[src/rtl/instruction_fetch_unit.sv]
// Fetch stage of the RISC-V core: owns the PC, drives the instruction memory
// address and fills the IF/ID register, with stall, redirect and halt handling.
module instruction_fetch_unit #(
  parameter logic [31:0] RESET_PC  = 32'h0000_0000,
  parameter logic [31:0] NOP_INSN  = 32'h0000_0013,
  parameter logic [31:0] HALT_INSN = 32'h0010_0073
) (
  input  logic        clk,
  input  logic        reset,
  input  logic        stall_i,
  input  logic        redirect_i,
  input  logic [31:0] redirect_target_i,
  output logic [31:0] address_bus_IR,
  input  logic [31:0] inst_mem_bus_IR,
  output logic [31:0] if_id_pc_o,
  output logic [31:0] if_id_instr_o,
  output logic        if_id_valid_o,
  output logic        misalign_o,
  output logic        halted_o,
  output logic [31:0] fetch_count_o
);

  typedef enum logic [1:0] {
    BOOT   = 2'd0,
    RUN    = 2'd1,
    HALTED = 2'd2
  } state_t;

  state_t      state_r;
  logic [31:0] pc_r;
  logic [31:0] if_id_pc_r;
  logic [31:0] if_id_instr_r;
  logic        if_id_valid_r;
  logic        misalign_r;
  logic        halted_r;
  logic [31:0] fetch_count_r;

  function automatic logic [31:0] pc_plus4(input logic [31:0] pc);
    pc_plus4 = pc + 32'd4;
  endfunction

  function automatic logic [31:0] sat_inc(input logic [31:0] cnt);
    sat_inc = (cnt == 32'hFFFF_FFFF) ? cnt : cnt + 32'd1;
  endfunction

  function automatic logic is_aligned(input logic [31:0] addr);
    is_aligned = (addr[1:0] == 2'b00);
  endfunction

  // PC, IF/ID register, sticky status and fetch counter.
  always_ff @(posedge clk or posedge reset) begin
    if (reset) begin
      state_r       <= BOOT;
      pc_r          <= RESET_PC;
      if_id_pc_r    <= 32'h0000_0000;
      if_id_instr_r <= NOP_INSN;
      if_id_valid_r <= 1'b0;
      misalign_r    <= 1'b0;
      halted_r      <= 1'b0;
      fetch_count_r <= 32'h0000_0000;
    end else begin
      case (state_r)
        BOOT, RUN: begin
          if (redirect_i) begin
            // A redirect always flushes, and wins over a stall.
            if_id_pc_r    <= pc_r;
            if_id_instr_r <= NOP_INSN;
            if_id_valid_r <= 1'b0;
            if (is_aligned(redirect_target_i)) begin
              pc_r    <= redirect_target_i;
              state_r <= RUN;
            end else begin
              misalign_r <= 1'b1;
              halted_r   <= 1'b1;
              state_r    <= HALTED;
            end
          end else if (state_r == BOOT) begin
            state_r <= RUN;
          end else if (stall_i) begin
            pc_r          <= pc_r;
            if_id_pc_r    <= if_id_pc_r;
            if_id_instr_r <= if_id_instr_r;
            if_id_valid_r <= if_id_valid_r;
          end else begin
            if_id_pc_r    <= pc_r;
            if_id_instr_r <= inst_mem_bus_IR;
            if_id_valid_r <= 1'b1;
            fetch_count_r <= sat_inc(fetch_count_r);
            // EBREAK is passed downstream but the PC stops on it.
            if (inst_mem_bus_IR == HALT_INSN) begin
              halted_r <= 1'b1;
              state_r  <= HALTED;
            end else begin
              pc_r <= pc_plus4(pc_r);
            end
          end
        end
        HALTED: begin
          if_id_pc_r    <= pc_r;
          if_id_instr_r <= NOP_INSN;
          if_id_valid_r <= 1'b0;
        end
        default: begin
          if_id_pc_r    <= pc_r;
          if_id_instr_r <= NOP_INSN;
          if_id_valid_r <= 1'b0;
          halted_r      <= 1'b1;
          state_r       <= HALTED;
        end
      endcase
    end
  end

  assign address_bus_IR = pc_r;
  assign if_id_pc_o     = if_id_pc_r;
  assign if_id_instr_o  = if_id_instr_r;
  assign if_id_valid_o  = if_id_valid_r;
  assign misalign_o     = misalign_r;
  assign halted_o       = halted_r;
  assign fetch_count_o  = fetch_count_r;

endmodule

[config.mk]
export PLATFORM = asap7
export DESIGN_NAME = instruction_fetch_unit
export DESIGN_NICKNAME = d
export VERILOG_FILES = /design/src/rtl/instruction_fetch_unit.sv
export SDC_FILE = /design/constraint.sdc
export NUM_CORES = 1
export LEC_CHECK = 0
export BUFFER_PORTS_ARGS = -buffer_cell BUFx4_ASAP7_75t_R
export CELL_PAD_IN_SITES_DETAIL_PLACEMENT = 0
export CELL_PAD_IN_SITES_GLOBAL_PLACEMENT = 1
export CORE_MARGIN = 1
export CORE_UTILIZATION = 43
export CORNER = TC
export CTS_BUF_LIST = BUFx16f_ASAP7_75t_R
export CTS_CLUSTER_DIAMETER = 20
export DETAILED_ROUTE_END_ITERATION = 10
export PLACE_DENSITY_LB_ADDON = 0.1
export SLEW_MARGIN = 20
export SYNTH_ARGS = -nofsm -noshare
export SYNTH_HDL_FRONTEND = slang
export SYNTH_SLANG_ARGS = --single-unit
export TNS_END_PERCENT = 30
[constraint.sdc]
# times in ps, capacitances in fF
create_clock -name clk -period 830 [get_ports clk]
set_input_delay 166 -clock clk [delete_from_list [all_inputs] [get_ports clk]]
set_output_delay 166 -clock clk [all_outputs]
set_load 1 [all_outputs]
-- Word level (Yosys, flattened, before mapping)
Index checks and enable logic that the tools add are counted.
- bits in registers: 133
- input port bits: 68
- output and inout bits: 131
- add/sub/neg operators: 2
- equal/unequal tests: 14
- multiplexer cells: 29
- bitwise operators: 6
- reductions and logical operators: 9
- operator list (operator ; count):
    32-bit 2-to-1 mux ; 13
    32-bit by 1-bit adder with 32-bit output (second input constant) ; 1
    32-bit by 3-bit adder with 32-bit output (second input constant) ; 1
    32-bit by 21-bit equality test with 1-bit output (second input constant) ; 1
    32-bit equality test (second input constant) ; 1
    5-bit AND reduction ; 3
    3-bit inequality test (second input constant) ; 4
    2-bit 2-to-1 mux ; 5
    1-bit 2-to-1 mux ; 9
    4-bit inequality test (second input constant) ; 2
    1-bit NOT ; 6
    3-bit AND reduction ; 2
    2-bit logical NOT ; 2
    2-bit by 1-bit inequality test with 1-bit output (second input constant) ; 2
    2-bit inequality test (second input constant) ; 2
    2-bit case mux with 2 select lines ; 1
    2-bit by 1-bit equality test with 1-bit output (second input constant) ; 1
    2-bit equality test (second input constant) ; 1
    1-bit case mux with 2 select lines ; 1
    2-bit AND reduction ; 1
    2-bit OR reduction ; 1

-- Depth between registers and ports, before layout
Gate-level depths: netlist (run 1).
- depth in word-level cells: 6
- depth in mapped cells: 9

-- Worst setup path after synthesis (run 1)
No wires, ideal clock.
- path type: input -> register
- start point: in redirect_i
- end point: reg pc_r[31], in the netlist address_bus_IR[31]
- setup time: 28.2 ps
- data arrival time: 402.2 ps
- data required time: 801.8 ps
- slack: 399.7 ps
- stages: 9
- buffers on the path: 3
- cell sequence: BUFx2 > INVx1 > AND2x2 > OAI22x1 > AO31x2 > BUFx2 > BUFx2 > AO21x1 > AOI22x1
- word-level cells in the longest chain between the ends: 2
- elaborated cells between the ends (all ways): 6
- classes of those cells: 4 x eq/ne; 1 x mux; 1 x reduce/logical
- RTL lines (item ; RTL line ; RTL):
    from (decl) ; 11 ; input logic redirect_i,
    2-bit by 1-bit inequality test with 1-bit output (no line) / 2-bit inequality test (equally long branches) ; - ;
    5-bit AND reduction (no line) ; - ;
    to (signal assigned) ; 70 ; pc_r <= redirect_target_i;
    to (signal assigned) ; 80 ; pc_r <= pc_r;
    to (signal assigned) ; 94 ; pc_r <= pc_plus4(pc_r);
    to (decl) ; 30 ; logic [31:0] pc_r;
Parallel ways exist; a longest one is shown, timed or not.
A chain may end at the register's enable or synchronous reset.

-- Worst setup path in the final report (run 1)
- start point: in redirect_i
- end point: reg fetch_count_r[7], in the netlist fetch_count_o[7]
- word-level cells in the longest chain between the ends: 2
- RTL lines (item ; RTL line ; RTL):
    1-bit NOT (no line) ; - ;
    5-bit AND reduction (no line) ; - ;
    to (signal assigned) ; 88 ; fetch_count_r <= sat_inc(fetch_count_r);
    to (decl) ; 36 ; logic [31:0] fetch_count_r;
No other way between the ends.

==> impl_metrics.tcl, run 1 <==
set metrics [dict create \
    p_seq_frac 0.316 \
    wl_per_cell_um 1.956 \
    finalHoldViolations 0 \
    drv_slew 0 \
    grt_max_degree 134 \
    synth-async-reset-ratio 1.000 \
    synth_area_leaders "DFFASRHQNx1, AO22x1, INVx1, OA21x2, NAND2x1" \
    grt_pass1_vias 6844 \
    cts_max_level 4 \
    finalClockSkew_ps 6.092 \
    whs_ps 57.11 \
    drtIter0Drc 108 \
    peakVddDrop_v 0.001891 \
    cts_setup_buffers 0 \
    r2r_slack_ps 392 \
    worst_setup_path_end_kind "register" \
    slowest_stage "AND3x1" \
    cts.path.max_buffers 2 \
    track_usage 0.09125 \
    clk_latency_ps 59 \
    drt-total-wl_um 2173 \
    cp.buffers_inverters 3 \
    p_int_uw 278.9 \
    sw_frac_of_total 0.2740 \
    grt_pass1_wl_um 3394 \
    final_cell_mix "BUFx4, INVx1, DFFASRHQNx1, TIEHIx1, OA21x2" \
    finalWorstSetupSlack_ps 209.3 \
    cp-start-kind "input port" \
    drv_cap 0 \
    period_needed_ps 620.7 \
    p_leak_nw 120.5 \
    numPortBuffers 198 \
    synth_top_cell_area_share 0.5146 \
    num_vias 7372 \
    die_w_um 17.09 \
    power_uw 384.3 \
    cts_buffers 17 \
    cp.required_ps 865 \
    cts_resized 0 \
    post-place-ws_ps 156.5 \
    viasPerCell 6.635 \
    setup_viol 0 \
    num_io_pins 199 \
    place_hpwl_um 1562 \
    drtPass1Iterations 4 \
    yosysWarnings 1 \
    n_antenna_cell 0 \
    worst_slew_pin_slew_ps 217.3 \
    outcome "finished clean" \
    path_delay_family "buffers and inverters" \
    cts_tree "done" \
    switching_power_uw 105.3 \
    cts-root-buf "BUFx16f" \
    ys_seq_area_frac 0.5146 \
    postSynthAreaPerCell_um2 0.1473 \
    p_comb_frac 0.065 \
    die-area_um2 292.2 \
    synth_cells 665 \
    core_area_um2 223.7 \
    final_common_cell "BUFx4" \
    max_stage_delay_ps 108 \
    fin_crit_sh 0.7478 \
    die_h_um 17.09 \
    hold_class "register to register" \
    dp.cells 1077 \
    initial_core_util 0.4379 \
    p_per_area_nw_per_um2 2897 \
    arrival_ps 656 \
    instances_no_fill 1111 \
    grt_setup_unrepaired "no" \
    cts.sinks 133 \
    synth_area_um2 97.98 \
    ys_seq_elements 133 \
    finalSetupTns_ps 0 \
    max_slew_margin 0.3210 \
    ctsHoldBuffers 0 \
    clkPwrFrac 0.619 \
    globalRouteOverflowTotal 0 \
    drcViolationCount 0 \
    max_freq_ghz 1.611 \
    yosysUniqueCellTypes 31 \
    path_clk_slew_ps 11 \
    nNetsFinal 1056 \
    num_rows 55 \
    worstSetupPathType "input port to register" \
    ant_nets 0 \
    syn_to_final_growth_pct 35.39 \
    gp_congestion 0.5349 \
    yosysTopAreaCell "DFFASRHQNx1" \
    synth_top_flop_cell "DFFASRHQNx1" \
    cp_max_fo 46 \
    path_cells "BUFx4 > INVx1 > BUFx3 > AND3x1 > OAI21x1 > OR5x1 > XNOR2x2" \
    drive_gt1_frac 0.3347 \
]
-- worst register-to-register path: stages, from the launching register on --
cell         delay (ps)
DFFASRHQNx1          73
OR4x2                63
OR4x1                54
OR5x1                66
OR4x1                75
OR5x1                69
XNOR2x1              16
-- state kept, by name, summed over array words and instances, names as in the netlist --
signal and flops:
address_bus_IR 32, fetch_count_o 32, if_id_instr_o 32, if_id_pc_o 32, state_r 2, halted_o 1
if_id_valid_o 1, misalign_o 1
-- stage by stage --
stage               instance area, µm²  utilization
detailed placement               125.2       0.5596
CTS                              131.8       0.5890
global route                     132.6       0.5929
finish                           132.6       0.5929
floorplan                        103.8            -
global placement                 125.2       0.5596
-- cell usage after synthesis, drive strengths merged (16+ instances only) --
cell	instances
BUF	31
AO22	52
OR4	24
OAI21	16
AO21	32
XNOR2	24
INV	146
NOR2	20
DFFASRHQN	133
OA21	53
NAND2	35
OR3	23
-- routing by layer --
metal	track usage	up-vias	wire length, µm
M1	-	2719	-
M7	0	-	0
M4	0.03520	114	241
M2	0.2211	4092	849
M3	0.1646	447	977
M5	0.03250	0	104
M6	0	0	0
-- power by group through the flow --
stage / clock network, mW / registers, mW / logic, mW
6_report: 0.238 / 0.121 / 0.0249
5_1_grt: 0.247 / 0.121 / 0.0265
4_1_cts: 0.240 / 0.122 / 0.0236
3_5_place_dp: 0 / 0.124 / 0.0235
3_3_place_gp: 0 / 0.124 / 0.0235
2_1_floorplan: 0 / 0.124 / 0.0128
-- worst paths after layout --
kind | from | end | cells past startpoint
worst max-delay path | redirect_i | fetch_count_o[7] | 7
worst min-delay path | misalign_o | misalign_o | 1
worst max register to register | fetch_count_o[2] | fetch_count_o[30] | 6
worst min register to register | misalign_o | misalign_o | 1
max in group asynchronous | reset | if_id_instr_o[8] | 5
min in group asynchronous | reset | if_id_pc_o[20] | 3
-- area by class of cell --
| class | count | area [µm²] |
|---|---|---|
| clock buffer | 17 | 5.453 |
| clock inverter | 15 | 1.123 |
| fill | 1253 | 91.08 |
| inverter | 146 | 6.430 |
| multi-input combinational | 354 | 38.80 |
| sequential | 133 | 50.42 |
| tap | 110 | 3.208 |
| tie | 133 | 5.817 |
| timing repair buffer | 203 | 21.40 |
-- cell families (layout without fill, tap and decap cells) --
group	after synthesis	in the layout	share of synthesized area
compound gates	185	185	0.2164
xor+xnor	24	24	0.04018
buf+inv	177	381	0.08899
flops	133	133	0.5146
other cells	1	133	0.0004464
simple gates	145	145	0.1394
Note: power is estimated with default switching activity, not from simulation.
==> run 2: changes to the inputs <==
CORE_UTILIZATION = 39   (was 43)
clock period = 528 ps   (was 830 ps; I/O delays follow)
==> run 2 against run 1 <==
Global-route usage decreased by 0.62 points. Hold slack got worse by 2.3 ps. Cell count increased by 0.72%. Critical path depth decreased by 1. Sequential power increased by 58%.
==> impl_metrics.tcl, run 2 (synthesized netlist as in run 1, its figures left out) <==
set metrics [dict create \
    p_seq_frac 0.317 \
    core_area_um2 247.8 \
    switching_power_uw 165.2 \
    num_io_pins 199 \
    setup_viol 0 \
    drv_cap 0 \
    die_w_um 17.85 \
    p_int_uw 436.7 \
    cts.path.max_buffers 2 \
    fin_crit_sh 0.8215 \
    gp_congestion 0.5440 \
    fin_util 0.5340 \
    ant_nets 0 \
    min_to "misalign_o" \
    p_per_area_nw_per_um2 4551 \
    cts.sinks 133 \
    die-area_um2 318.6 \
    final_common_cell "BUFx4" \
    nNetsFinal 1058 \
    worst_slew_pin_slew_ps 208.8 \
    cts_setup_buffers 0 \
    cts_buffers 17 \
    grt_pass1_wl_um 3520 \
    cts_tree "done" \
    p_leak_nw 119.7 \
    fillers 1391 \
    drt-total-wl_um 2229 \
    p_comb_frac 0.062 \
    rr_worst_depth 6 \
    max_stage_delay_ps 76 \
    outcome "finished clean" \
    drcViolationCount 0 \
    cts_max_level 4 \
    die_h_um 17.85 \
    cp_max_fo 11 \
    numPortBuffers 198 \
    track_usage 0.08508 \
    viasPerCell 6.500 \
    drive_gt1_frac 0.3350 \
    final_cell_mix "BUFx4, INVx1, DFFASRHQNx1, TIEHIx1, OA21x2" \
    path_clk_slew_ps 12 \
    syn_to_final_growth_pct 35.03 \
    worstSetupPathType "register to register" \
    instances_no_fill 1119 \
    drtPass1Iterations 4 \
    cp.buffers_inverters 0 \
    num_vias 7273 \
    grt_setup_unrepaired "no" \
    dp.cells 1087 \
    finalSetupTns_ps 0 \
    worst_setup_path_end_kind "register" \
    cts_resized 0 \
    drv_slew 0 \
    hold_class "register to register" \
    arrival_ps 472 \
    initial_core_util 0.3954 \
    finalHoldViolations 0 \
    drtIter0Drc 125 \
    hold_depth 1 \
    grt_pass1_vias 6879 \
    finalClockSkew_ps 6.381 \
    cts-root-buf "BUFx16f" \
    sw_frac_of_total 0.2744 \
    grt_max_degree 62 \
    num_rows 58 \
    hp-start "misalign_o" \
    ctsHoldBuffers 0 \
    slowest_stage "OR4x1" \
    max_freq_ghz 2.306 \
    path_delay_family "simple AND/OR/NAND/NOR gates" \
    place_hpwl_um 1618 \
    clkPwrFrac 0.621 \
    wl_per_cell_um 1.992 \
    rr_endpoint "fetch_count_o[30]" \
    globalRouteOverflowTotal 0 \
    r2r_slack_ps 94 \
    clk_latency_ps 60 \
    multi_input_area_um2 38.80 \
    period_needed_ps 433.7 \
    peakVddDrop_v 0.003207 \
    seq_area_um2 50.42 \
    timing.rr.start "fetch_count_o[2]" \
    cp-start-kind "register" \
    max_slew_margin 0.3476 \
    n_antenna_cell 0 \
    cp.required_ps 566 \
    path_cells "OR4x2 > OR4x1 > OR5x1 > OR4x1 > OR5x1 > XNOR2x1" \
]
run 2: cell count changes in the layout (fill, tap and decap cells not counted):
cell,change
BUFx24,-2
INVx1,+1
INVx3,-3
INVx4,+2
BUFx3,+4
run 2: worst reg2reg max path, delay by kind of cell, from the launching register on:
kind / cells / stage delay (ps)
XOR/XNOR: 1 / 16
flip-flops: 1 / 72
AND/OR/NAND/NOR: 5 / 324
run 2: per-layer routing:
metal	vias to the layer above	routed length, µm	GRT usage
M1	2723	-	-
M2	4023	905	0.2027
M3	410	1008	0.1560
M4	117	220	0.03677
M5	0	94	0.02731
M6	0	0	0
M7	-	0	0
run 2: power by group through the flow:
| stage | registers [mW] | clock network (mW) | logic (mW) |
|---|---|---|---|
| 5_1_grt | 0.191 | 0.389 | 0.0397 |
| 3_3_place_gp | 0.195 | 0 | 0.0373 |
| 2_1_floorplan | 0.195 | 0 | 0.0201 |
| 4_1_cts | 0.191 | 0.378 | 0.0373 |
| 3_5_place_dp | 0.195 | 0 | 0.0372 |
| 6_report | 0.191 | 0.374 | 0.0372 |
run 2: worst max path at each step:
stage | start | end | slack (ps) | depth (start not counted)
after global routing | fetch_count_o[2] | fetch_count_o[30] | 83 | 6
after CTS | fetch_count_o[2] | fetch_count_o[30] | 94 | 6
after detailed placement | fetch_count_o[2] | fetch_count_o[31] | 93 | 6
after floorplan | fetch_count_o[2] | fetch_count_o[29] | 137 | 7
after global placement | fetch_count_o[2] | fetch_count_o[31] | 96 | 6
final | fetch_count_o[2] | fetch_count_o[30] | 94 | 6
run 2: area by class of cell:
type | instances | share of cell area
clock inverter | 15 | 0.008486
timing repair buffer | 205 | 0.1578
multi-input combinational | 354 | 0.2933
tap | 116 | 0.02557
tie | 133 | 0.04397
inverter | 146 | 0.04860
sequential | 133 | 0.3811
clock buffer | 17 | 0.04122
run 2: metrics by stage:
step | hold slack [ps] | setup WS [ps] | cell area [µm²] | total power, mW
4_1_cts | 55.46 | 94.35 | 132.3 | 0.6066
5_1_grt | 56.36 | 82.63 | 132.3 | 0.6197
6_report | 54.85 | 94.26 | 132.3 | 0.6020
3_5_place_dp | 55.73 | 92.85 | 125.7 | 0.2320
2_1_floorplan | 53.77 | 136.8 | 103.8 | 0.2152
3_3_place_gp | 54.99 | 96.02 | 125.7 | 0.2321
